File: src/rtl/buffer_rr_arbiter.sv
// Round-robin arbiter feeding a single registered output stage.
// N requesters compete for one WIDTH-bit buffer register. The winner is picked
// by rotating priority starting after the last captured source. The buffered
// word is offered downstream with a valid/ready handshake.
module buffer_rr_arbiter #(
    parameter int unsigned WIDTH = 16,
    parameter int unsigned N     = 4,
    parameter int unsigned SRC_W = (N > 1) ? $clog2(N) : 1
) (
    input  logic               clk,
    input  logic               rst,
    input  logic [N-1:0]       req,
    input  logic [N*WIDTH-1:0] data,
    output logic [N-1:0]       gnt,
    output logic [WIDTH-1:0]   out_data,
    output logic [SRC_W-1:0]   out_src,
    output logic               out_valid,
    input  logic               out_ready
);

    typedef enum logic [0:0] {
        StEmpty,
        StFull
    } state_e;

    state_e             state_q, state_d;
    logic [SRC_W-1:0]   last_q, last_d;
    logic [SRC_W-1:0]   src_q, src_d;
    logic [WIDTH-1:0]   data_q, data_d;

    logic               can_load;
    logic               found;
    logic               load;
    logic [SRC_W-1:0]   winner;
    int unsigned        arb_idx;

    // Output register may take a new word when empty or being drained this cycle.
    always_comb begin
        can_load = (state_q == StEmpty) || out_ready;
    end

    // Rotating-priority search: last+1, last+2, ... wrapping modulo N.
    always_comb begin
        found   = 1'b0;
        winner  = '0;
        arb_idx = 0;
        for (int unsigned off = 1; off <= N; off++) begin
            arb_idx = (32'(last_q) + off) % N;
            if (!found && req[arb_idx]) begin
                found  = 1'b1;
                winner = SRC_W'(arb_idx);
            end
        end
    end

    // Grant is one-hot on the winner, suppressed during reset or back-pressure.
    always_comb begin
        gnt = '0;
        if (!rst && can_load && found) begin
            gnt[winner] = 1'b1;
        end
        load = |gnt;
    end

    // Next-state and datapath: capture on grant, drain when accepted without reload.
    always_comb begin
        state_d = state_q;
        last_d  = last_q;
        src_d   = src_q;
        data_d  = data_q;
        if (load) begin
            state_d = StFull;
            last_d  = winner;
            src_d   = winner;
            data_d  = data[32'(winner)*WIDTH +: WIDTH];
        end else if (state_q == StFull && out_ready) begin
            // Word leaves; data and source keep their last value.
            state_d = StEmpty;
        end
    end

    // State register with synchronous reset; pointer resets so requester 0 goes first.
    always_ff @(posedge clk) begin
        if (rst) begin
            state_q <= StEmpty;
            last_q  <= SRC_W'(N - 1);
            src_q   <= '0;
            data_q  <= '0;
        end else begin
            state_q <= state_d;
            last_q  <= last_d;
            src_q   <= src_d;
            data_q  <= data_d;
        end
    end

    // Drive outputs straight from the registers.
    always_comb begin
        out_valid = (state_q == StFull);
        out_data  = data_q;
        out_src   = src_q;
    end

    // Grant must never select more than one requester.
    always_ff @(posedge clk) begin
        assert ($onehot0(gnt));
    end

endmodule
File: config.mk
export PLATFORM = asap7
export DESIGN_NAME = buffer_rr_arbiter
export DESIGN_NICKNAME = d
export VERILOG_FILES = /design/src/rtl/buffer_rr_arbiter.sv
export SDC_FILE = /design/constraint.sdc
export NUM_CORES = 1
export LEC_CHECK = 0
export BUFFER_PORTS_ARGS = -buffer_cell BUFx2_ASAP7_75t_R
export CAP_MARGIN = 15
export CORE_UTILIZATION = 41
export CORNER = TC
export CTS_BUF_LIST = BUFx4_ASAP7_75t_R BUFx8_ASAP7_75t_R BUFx16f_ASAP7_75t_R
export DETAILED_ROUTE_END_ITERATION = 10
export MAX_ROUTING_LAYER = M5
export PLACE_DENSITY = 0.77
export SLEW_MARGIN = 25
export SYNTH_ARGS = -nofsm -noshare
export SYNTH_HDL_FRONTEND = slang
export SYNTH_SLANG_ARGS = --single-unit
File: constraint.sdc
# times in ps, capacitances in fF
create_clock -name clk -period 290 [get_ports clk]
set_clock_uncertainty 20 [all_clocks]
set_input_delay 0 -clock clk [delete_from_list [all_inputs] [get_ports clk]]
set_output_delay 0 -clock clk [all_outputs]
set_load 3 [all_outputs]
==> results of run 1 <==
[per-layer routing]
layer / up-vias / GRT usage (%) / part of all wire, %
M7: - / - / 0
M6: 0 / - / 0
M5: 0 / 5.81 / 7.5
M4: 66 / 2.59 / 8.0
M3: 199 / 25.1 / 53
M2: 1297 / 19.8 / 31
M1: 1027 / - / -
[worst max-delay path by stage]
stage | start | end | cells after the start
after floorplan | last_q[1]$_SDFFE_PP1P_ | out_data[7]$_SDFFE_PP0P_ | 8
after global placement | last_q[1]$_SDFFE_PP1P_ | out_data[10]$_SDFFE_PP0P_ | 7
after detailed placement | last_q[1]$_SDFFE_PP1P_ | out_data[10]$_SDFFE_PP0P_ | 7
after CTS | last_q[1]$_SDFFE_PP1P_ | out_data[10]$_SDFFE_PP0P_ | 7
after global routing | last_q[1]$_SDFFE_PP1P_ | out_data[13]$_SDFFE_PP0P_ | 8
final | last_q[1]$_SDFFE_PP1P_ | out_data[13]$_SDFFE_PP0P_ | 8
[worst reg2reg max path: cells and delay by family (launching register included)]
kind / cells / stage delay (ps)
buffers and inverters: 2 / 45
AND/OR/NAND/NOR: 2 / 52
AO/OA/AOI/OAI: 4 / 120
flip-flops: 1 / 71
[sequential cells by signal, indices dropped and copies added (netlist names)]
name and count:
out_src 2, last_q 2, out_data 16, out_valid 1
[area by class of cell]
| cell class | instances | area, sq um |
|---|---|---|
| Clock inverter | 1 | 0.0583 |
| Fill cell | 208 | 11.1 |
| Timing Repair Buffer | 210 | 16.4 |
| Multi-Input combinational cell | 125 | 13.3 |
| Inverter | 26 | 1.14 |
| Sequential cell | 21 | 6.12 |
| Tap cell | 52 | 1.52 |
| Clock buffer | 3 | 0.306 |
[cells in the mapped netlist, drive strengths merged]
master | number | area [sq um]
AO221 | 17 | 2.48
NAND2 | 2 | 0.175
OA211 | 1 | 0.117
AOI21 | 1 | 0.117
AO21 | 18 | 1.57
AND3 | 3 | 0.262
DFFHQN | 21 | 6.12
OR4 | 1 | 0.102
AOI221 | 1 | 0.204
AOI211 | 1 | 0.175
INV | 26 | 1.14
AO22 | 1 | 0.131
OAI21 | 1 | 0.117
OA21 | 18 | 1.84
AO32 | 1 | 0.117
NOR2 | 3 | 0.262
BUF | 12 | 1.18
AND2 | 52 | 4.55
OR3 | 4 | 0.350
[through the flow]
stage / setup TNS (ps) / instance area, sq um / setup WS [ps] / instances
detailed placement: -11.6 / 29.2 / -2.60 / 326
CTS: -206 / 38.2 / -12.8 / 433
finish: -300 / 38.9 / -18.9 / 438
global route: -402 / 38.9 / -22.4 / 438
global placement: 0 / 29.2 / 0.472 / 326
floorplan: 0 / 21.1 / 0.0519 / 184
[cell families (layout without fill, tap and decap cells)]
| family | count (synthesis) | count (layout) |
|---|---|---|
| simple gates | 65 | 65 |
| compound gates | 60 | 60 |
| buf+inv | 38 | 240 |
| flops | 21 | 21 |
[power by group]
group          total, mW  switching [mW]  internal (mW)
Combinational      0.201          0.0856          0.115
Clock             0.0476          0.0279         0.0197
Sequential         0.115         0.00582          0.109
[what timing repair did]
item | in CTS | in global routing
resized for setup | 16 | 5
hold endpoints to repair | 20 | 1
endpoints found under the setup margin | 20 | 21
setup buffers | 9 | 4
hold buffers | 95 | 1
pin swaps | 4 | 5
==> metrics.txt, run 1 <==
Leakage=36.3 nW; Worst Tran Pin Value=113 ps; adder-cell area share of the yosys netlist=0%; worst vdd ir=2.98 mV; # clock sinks=21; P&R area growth vs syn=85.2%; # rows=26; Hold Startpoint=data[9]; largest net degree at the start of global routing=19; crit end category=register; violated checks=negative setup slack; Required @ worst endpoint=321 ps; M3 wire length=406 microns; post-route ant nets=0; total power=0.364 mW; TritonCTS clock tree=done; post-route setup slack=-18.9 ps; worst r2r dst=out_data[13]$_SDFFE_PP0P_; main combinational cell family by area after synthesis=compound AO/OA/AOI/OAI gates; # port buffers=93; area fraction in compound gates after synthesis=32.7%; final wirelength=764 microns; Starting Density=42.0%; Worst Path Buf+Inv=2; area of the mapped netlist=21.0 sq um; Top cell by count, worst path=AO221x1; WHS Endpoint=out_data[9]$_SDFFE_PP0P_; Congestion Overflow GR=0; drt via density=5.91; Yosys reg bits=21; most frequent cells in the layout=BUFx2, AND2x2, INVx1; WP data arrival=340 ps; post-synthesis sequential area ratio=29.1%; crit-path cells=AND2x2 -> AO21x1 -> AO221x1 -> BUFx6f -> BUFx12f -> AND2x4 -> OA21x2 -> AO221x1; worst hold margin=0.782 ps; # DRC=0; gp weighted congestion=0.570; hpwl dp=420 microns; CP max stage delay=71 ps; total die area=83.9 sq um; Yosys warnings=1; unrepaired setup endpoints after global routing=yes; CTS Buf Count=3; commonest non-fill, non-tap cell in the layout=BUFx2; Skew-Pair Late Insertion Delay=53 ps; final core occ=77.8%; Reg-to-Reg Start=last_q[1]$_SDFFE_PP1P_; Max-slew headroom=64.7%; worst reg-to-reg setup slack=-19 ps; hold path cells=5; IO Pins=94; Reg2Reg Depth=8; fmax=3.24 GHz; # Max-Cap Violations=0; Bufs on Longest Clock Path=2; Mean Syn Cell Area=0.114 sq um; delay-heaviest family, CP=compound AO/OA/AOI/OAI gates; min Tclk post-route=309 ps; die height=9.16 microns; simple-gate area share of the yosys netlist=27.1%; first drt pass iteration count=4; Final #Nets=458; worst min path class=primary input to register; syn nets=255; Tot GR Track Use=14.4%; vias in the first global route=2593; DR WL/cell=1.74 microns; Yosys cell types=22; Hold Fails Final Rpt=0; Max Slew Vio Count=0; Startpoint Class=register; period utilisation layout=107%; first-pass GRT wire length=1.19 mm; worst setup path category=register to register; Root Driver=BUFx4; XOR/XNOR share of the synthesized area=0%; Worst-path clk slew=26 ps; fraction of layout cells with a size suffix above 1=74.4%; via count=2589; Synth Instances=184; CP max stage cell=DFFHQNx1; outcome=complete, but fails checks; initial drt markers=42; # diodes=0; core area=50.0 sq um; worst-path fanout max=6; Die Width=9.16 microns; Power Dens Cells=9340 nW/um^2; M4 wire length=61 microns; routed length on M2=239 microns; H-tree Lvls=1; setup violation total in the final timing report=20
Power figures use the tool's default switching activity.
==> run 2, diff against run 1 <==
--- a/config.mk
+++ b/config.mk
@@ -5,9 +5,10 @@
 export SDC_FILE = /design/constraint.sdc
 export NUM_CORES = 1
 export LEC_CHECK = 0
+export ABC_AREA = 1
 export BUFFER_PORTS_ARGS = -buffer_cell BUFx2_ASAP7_75t_R
 export CAP_MARGIN = 15
-export CORE_UTILIZATION = 41
+export CORE_UTILIZATION = 45
 export CORNER = TC
 export CTS_BUF_LIST = BUFx4_ASAP7_75t_R BUFx8_ASAP7_75t_R BUFx16f_ASAP7_75t_R
 export DETAILED_ROUTE_END_ITERATION = 10
==> run 2 against run 1 <==
The flow finishes with violations (negative hold slack, negative setup slack). First-iteration DRC count up 110%. Die area up 33%. Area after synthesis up 57%. Via count up 50%. Hold slack worse by 3.1 ps. Global-route usage up 1.0 points. Clock power up 15%. Core utilization up 5.2 points.
==> metrics.txt, run 2 <==
# Max-Cap Violations=0 (unchanged); area of the mapped netlist=33.0 sq um (+57%); sequential share of power=12.0% (-20 points); initial drt markers=88 (+110%); IO Pins=94 (unchanged); P&R area growth vs syn=79.3%; Reg2Reg Depth=15 (+7); # port buffers=93 (unchanged); # rows=31 (+19%); CP Launch Point=last_q[0]$_SDFFE_PP1P_; Top cell by count, worst path=BUFx6f; H-tree Lvls=1 (unchanged); post-route ant nets=0 (unchanged); final wirelength=1.28 mm (+68%); setup violation total in the final timing report=24 (+20%); Logic pwr share=84.4% (+29 points); Max Slew Vio Count=0 (unchanged); crit end category=output port; critical path depth in cells=12 (+4); period utilisation layout=133% (+26 points); delay-heaviest family, CP=buffers and inverters; Worst-path clk slew=26 ps (about the same); Leakage=56.2 nW (+55%); outcome=complete, but fails checks; worst min path class=primary input to register; fmax=2.60 GHz (-20%); Switching Share=48.2% (+15 points); Worst Tran Pin Value=87.1 ps (-26.0 ps); global-route M3 utilization=27.4% (+2.3 points); # diodes=0 (unchanged); CP max stage cell=DFFHQNx2; unrepaired setup endpoints after global routing=yes; Required @ worst endpoint=270 ps (-51 ps); worst setup path category=register to output port; top-count cell post-synth=AOI21x1; gp weighted congestion=0.603 (+6.0%); commonest cells in the netlist=AOI21x1, OAI21x1, INVx1; Most used DFF post-synth=DFFHQNx1; DR WL/cell=2.02 microns (+16%); Power Dens Cells=25400 nW/um^2 (+170%); area share of the largest cell type after synthesis=18.5% (-11 points); Root Driver=BUFx4; worst r2r dst=out_data[13]$_SDFFE_PP0P_; Reg-to-Reg Start=last_q[0]$_SDFFE_PP1P_; Mean Syn Cell Area=0.117 sq um (+2.2%); Filler Cells Inserted=225 (+8.2%); largest net degree at the start of global routing=20 (+1); crit-path cells=BUFx6f -> BUFx6f -> NOR2x2 -> NOR2x2 -> NAND2x2 -> AOI211x1 -> INVx6 -> NAND2x2 -> BUFx6f -> INVx4 -> AND3x4 -> BUFx6f; WP data arrival=365 ps (+26 ps); Yosys warnings=1 (unchanged); drt via density=6.13 (+3.7%); Worst Setup EP=gnt[3]; CTS Buf Count=3 (unchanged); post-synthesis sequential area ratio=18.5% (-11 points); violated checks=negative hold slack, negative setup slack; vias in the first global route=3710 (+43%); max reg flops=16 (unchanged); worst-path fanout max=6 (unchanged); commonest non-fill, non-tap cell in the layout=BUFx2; die height=10.6 microns (+15%); GRT Max-Usage Layer=M3; Synth Instances=283 (+54%); Starting Density=46.3% (+4.3 points); Switching Power=0.725 mW (+510%); share of synthesized registers carrying an async set or reset=0% (unchanged); total die area=112 sq um (+33%); Clock power frac=3.7% (-9.4 points); largest cells by area after synthesis=DFFHQNx1, AOI21x1, OAI21x1; first drt pass iteration count=4 (unchanged); via count=3888 (+50%); Yosys reg bits=21 (unchanged); worst vdd ir=11.5 mV (+280%); Skew-Pair Late Insertion Delay=54 ps (about the same); post-route cell area=59.2 sq um (+52%); core area=71.4 sq um (+43%); area of the multi-input gates=23.7 sq um (+78%); dpl cell area=44.3 sq um (+52%); min Tclk post-route=385 ps (+76.4 ps); worst hold margin=-2.30 ps (-3.08 ps); Max-slew headroom=72.8% (+8.1 points); most frequent cells in the layout=BUFx2, AOI21x1, BUFx3; Worst Path Buf+Inv=6 (+4); M2 usage=22.2% (+2.4 points); Final #Nets=644 (+41%); # clock sinks=21 (unchanged); M4 layer usage reported by global route=3.98% (+1.4 points); post-route setup slack=-95.3 ps (-76.4 ps); Yosys cell types=28 (+27%); CP max stage delay=68 ps (-2 ps); Tot GR Track Use=15.4% (+1.0 points); Die Width=10.6 microns (+15%); first-pass GRT wire length=1.72 mm (+44%); total power=1.50 mW (+310%); Place WS=-64.7 ps (-62.1 ps); Startpoint Class=register; Internal=0.779 mW (+220%); syn nets=354 (+39%); Reg area=6.14 sq um (+0.24%); Fin Setup TNS=-1890 ps (-1590 ps); Congestion Overflow GR=0 (unchanged); worst reg-to-reg setup slack=-85 ps (-66 ps); post-synth top area cell=DFFHQNx1; # DRC=0 (unchanged); Hold Fails Final Rpt=7 (+7); fraction of layout cells with a size suffix above 1=67.0% (-7.4 points); hpwl dp=646 microns (+54%); TritonCTS clock tree=done; Bufs on Longest Clock Path=2 (unchanged)
==> run 2: cell count changes in the layout (fill, tap and decap cells not counted), sizes merged, moves of 15 or more <==
cell / before / now
AND2: 52 / 35
AND3: 3 / 18
BUF: 213 / 307
AO221: 17 / 0
OA21: 18 / 2
OAI21: 1 / 38
NOR2: 3 / 25
NAND2: 2 / 18
AO21: 18 / 1
AOI21: 1 / 47
==> run 2: kinds of logic after synthesis <==
| kind of cell | Yosys count | synth area share [%] |
|---|---|---|
| AND/OR/NAND/NOR | 110 | 35.8 |
| flip-flops | 21 | 18.5 |
| AO/OA/AOI/OAI | 91 | 32.3 |
| buffers and inverters | 59 | 12.3 |
| XOR/XNOR | 2 | 1.02 |
==> run 2: power by group through the flow <==
| stage | logic [mW] | registers, mW | clock network [mW] |
|---|---|---|---|
| 3_5_place_dp | 1.04 | 0.181 | 0 |
| 4_1_cts | 1.18 | 0.177 | 0.0530 |
| 5_1_grt | 1.30 | 0.181 | 0.0554 |
| 2_1_floorplan | 0.823 | 0.180 | 0 |
| 3_3_place_gp | 1.03 | 0.181 | 0 |
| 6_report | 1.27 | 0.180 | 0.0549 |
==> run 2: how the worst min path moves through the flow <==
| stage | from | end | slack, ps | depth (start not counted) |
|---|---|---|---|---|
| floorplan | out_ready | out_valid$_SDFFE_PP0P_ | -0.5 | 2 |
| global placement | out_ready | out_valid$_SDFFE_PP0P_ | 17 | 3 |
| detailed placement | out_ready | out_valid$_SDFFE_PP0P_ | 17 | 3 |
| CTS | data[55] | out_data[7]$_SDFFE_PP0P_ | -34 | 5 |
| global route | data[38] | out_data[6]$_SDFFE_PP0P_ | -1 | 7 |
| finish | data[38] | out_data[6]$_SDFFE_PP0P_ | -2 | 7 |
==> run 2: area by class of cell <==
class,count,share of cell area [%]
repair buffers,303,42.3
multi-input cells,203,40.1
flip-flops and latches,21,10.4
inverters,41,3.50
well taps,62,3.05
clock buffers,4,0.689
==> run 2: worst reg2reg max path, stage by stage, from the launching register on <==
cell	delay, ps
DFFHQNx2	68
BUFx6f	29
BUFx6f	20
NOR2x2	14
NOR2x2	19
NAND2x2	17
BUFx3	21
NAND2x2	10
BUFx3	18
BUFx3	17
OAI21x1	14
NAND2x1	12
AOI21x1	23
BUFx6f	30
AOI21x1	16
AOI21x1	14
==> run 2: metrics by stage <==
stage | util (%) | hold WS [ps] | cells
6_report | 82.9 | -2.30 | 634
5_1_grt | 82.9 | -1.10 | 634
4_1_cts | 77.2 | -34.1 | 592
3_5_place_dp | 62.0 | 16.8 | 465
3_3_place_gp | 62.0 | 16.7 | 465
2_1_floorplan | - | -0.548 | 283
==> run 2: per-layer routing <==
metal	share of wire, %	wire, microns	vias to the layer above
M1	-	-	1492
M2	29	376	2003
M3	55	702	316
M4	11	147	77
M5	4.3	55	0
M6	0	0	0
M7	0	0	-
==> run 2: repair_timing <==
action                                 CTS  global route
setup buffers                           20             3
cloned                                   1             1
endpoints found under the hold margin   18            16
hold buffers                           102            40
pin swaps                               15            19
gates resized for setup                 27            30
setup endpoints to repair               24            24
==> run 3, diff against run 2 <==
--- a/config.mk
+++ b/config.mk
@@ -8,12 +8,13 @@
 export ABC_AREA = 1
 export BUFFER_PORTS_ARGS = -buffer_cell BUFx2_ASAP7_75t_R
 export CAP_MARGIN = 15
+export CORE_MARGIN = 1
 export CORE_UTILIZATION = 45
 export CORNER = TC
 export CTS_BUF_LIST = BUFx4_ASAP7_75t_R BUFx8_ASAP7_75t_R BUFx16f_ASAP7_75t_R
 export DETAILED_ROUTE_END_ITERATION = 10
 export MAX_ROUTING_LAYER = M5
-export PLACE_DENSITY = 0.77
+export PLACE_DENSITY = 0.74
 export SLEW_MARGIN = 25
 export SYNTH_ARGS = -nofsm -noshare
 export SYNTH_HDL_FRONTEND = slang
==> constraint.sdc (replaced) <==
# times in ps, capacitances in fF
create_clock -name clk -period 470 [get_ports clk]
set_clock_uncertainty 20 [all_clocks]
set_input_delay 0 -clock clk [delete_from_list [all_inputs] [get_ports clk]]
set_output_delay 0 -clock clk [all_outputs]
set_load 3 [all_outputs]
==> run 3 against run 2 <==
The flow finishes with violations (negative hold slack). Final area is 15% lower. Non-clock buffer count is 72 lower. Power is 47% lower. Sequential power is 39% lower. Combinational power is 48% lower. Hold slack better by 0.93 ps. Routed wire length is 31% lower. Final cell count is 11% lower. First-iteration DRC count is 31% lower. Worst setup slack better by 110 ps. Count of clock-buffer cells in the layout is 1 lower. Critical path depth is 2 higher. Largest cell class is now multi-input gates. Highest routed layer unchanged.
==> metrics.txt, run 3 (synthesis results as in run 2) <==
outcome=complete, but fails checks; violated checks=negative hold slack; IO Pins=94 (unchanged); first drt pass iteration count=4 (unchanged); commonest non-fill, non-tap cell in the layout=BUFx2; drt via density=5.80 (-5.5%); most frequent cells in the layout=BUFx2, AOI21x1, OAI21x1; Reg area=6.12 sq um (-0.24%); hpwl dp=562 microns (-13%); vias in the first global route=3192 (-14%); # clock sinks=21 (unchanged); WP data arrival=480 ps (+115 ps); worst hold margin=-1.36 ps (+0.934 ps); # Max-Cap Violations=0 (unchanged); setup violation total in the final timing report=0 (-100%); initial drt markers=61 (-31%); CTS Buf Count=3 (unchanged); Hold Fails Final Rpt=4 (-3); post-route setup slack=12.3 ps (+108 ps); max reg flops=16 (unchanged); M4 wire length=87 microns (-41%); worst-path fanout max=13 (+7); total die area=112 sq um (unchanged); Worst Tran Pin Value=140 ps (+53.4 ps); crit end category=register; Power Dens Cells=16000 nW/um^2 (-37%); post-route ant nets=0 (unchanged); largest net degree at the start of global routing=27 (+35%); final wirelength=888 microns (-31%); dpl cells=426 (-8.4%); via count=3264 (-16%); Root Driver=BUFx4; M3 wire length=451 microns (-36%); core area=71.4 sq um (unchanged); H-tree Lvls=1 (unchanged); final core occ=70.3% (-13 points); fraction of layout cells with a size suffix above 1=58.9% (-8.1 points); Required @ worst endpoint=493 ps (+223 ps); Final #Nets=573 (-11%); Max Slew Vio Count=0 (unchanged); Filler Cells Inserted=342 (+52%); Fin Setup TNS=0 ps (+1890 ps); # rows=31 (unchanged); # DRC=0 (unchanged); # port buffers=93 (unchanged); worst setup path category=register to register; Congestion Overflow GR=0 (unchanged); area of the multi-input gates=22.9 sq um (-3.4%); Finished Layout Cells=563 (-11%); P&R area growth vs syn=51.9%; # diodes=0 (unchanged); Leakage=44.4 nW (-21%); Place WS=50.7 ps (+115 ps); min Tclk post-route=458 ps; first-pass GRT wire length=1.36 mm (-21%); worst vdd ir=5.83 mV (-49%); die height=10.6 microns (unchanged); Skew-Pair Late Insertion Delay=54 ps (about the same); DR WL/cell=1.58 microns (-22%); Die Width=10.6 microns (unchanged); gp weighted congestion=0.579 (-4.1%); Worst-path clk slew=26 ps (about the same); Starting Density=46.3% (unchanged); Max-slew headroom=56.1% (-17 points); fmax=2.18 GHz; Tot GR Track Use=12.1% (-3.4 points); routed length on M2=306 microns (-19%); Startpoint Class=register; Bufs on Longest Clock Path=2 (unchanged); period utilisation layout=97.4%; TritonCTS clock tree=done; worst min path class=primary input to register
[run 3: changes by cell type in the layout (fill, tap and decap cells not counted), sizes merged]
cell and delta:
NAND2 +1, INV +1, BUF -73
[run 3: layer usage]
layer / vias to the layer above / global-route usage, % / part of all wire, %
M7: - / - / 0
M6: 0 / - / 0
M5: 0 / 2.96 / 4.6
M4: 57 / 3.80 / 9.8
M3: 195 / 19.4 / 51
M2: 1660 / 18.8 / 34
M1: 1352 / - / -
[run 3: where the power goes]
part           switching, mW  internal, mW  leakage (nW)  total [mW]
Combinational          0.372         0.289          39.3       0.661
Sequential            0.0113        0.0990          4.71       0.110
Clock                 0.0181        0.0122         0.409      0.0303
Total                  0.401         0.400          44.4       0.802
[run 3: timing repair]
| action | in CTS | in global routing |
|---|---|---|
| cloned | 0 | 1 |
| pin swaps | 1 | 1 |
| hold endpoints to repair | 18 | 13 |
| setup buffers | 1 | 0 |
| setup endpoints to repair | 2 | 5 |
| resized for setup | 0 | 5 |
| hold buffers | 101 | 30 |
[run 3: area by class of cell]
class                      instances  share of cell area [%]
inverter                          41                    3.86
clock buffer                       3                   0.610
tap                               62                    3.60
timing repair buffer             231                    33.9
multi-input combinational        204                    45.7
sequential                        21                    12.2
clock inverter                     1                   0.116
[run 3: through the flow]
stage / area (sq um) / total power, mW
global placement: 40.0 / 0.647
finish: 50.2 / 0.802
CTS: 47.8 / 0.763
global route: 50.2 / 0.832
detailed placement: 40.0 / 0.649
floorplan: 33.0 / 0.605
[run 3: critical path, cell delays in order (launching register included)]
cell	delay (ps)
DFFHQNx1	61
BUFx3	43
NAND2x1	20
INVx1	20
NOR2x1	19
NOR2x1	23
NOR2x2	22
AOI21x1	21
NAND2x2	19
NAND2x1	72
AND2x2	41
OAI21x1	10
BUFx2	21
AOI21x1	10
BUFx2	23
[run 3: final timing paths]
path                                         startpoint                       end  slack (ps)  cells after the start
worst min register to register  out_src[1]$_SDFFE_PP0P_   out_src[1]$_SDFFE_PP0P_          40                      1
worst min-delay path                           data[18]  out_data[2]$_SDFFE_PP0P_          -1                      6
worst max-delay path             last_q[0]$_SDFFE_PP1P_  out_data[4]$_SDFFE_PP0P_          12                     14
worst max register to register   last_q[0]$_SDFFE_PP1P_  out_data[4]$_SDFFE_PP0P_          12                     14
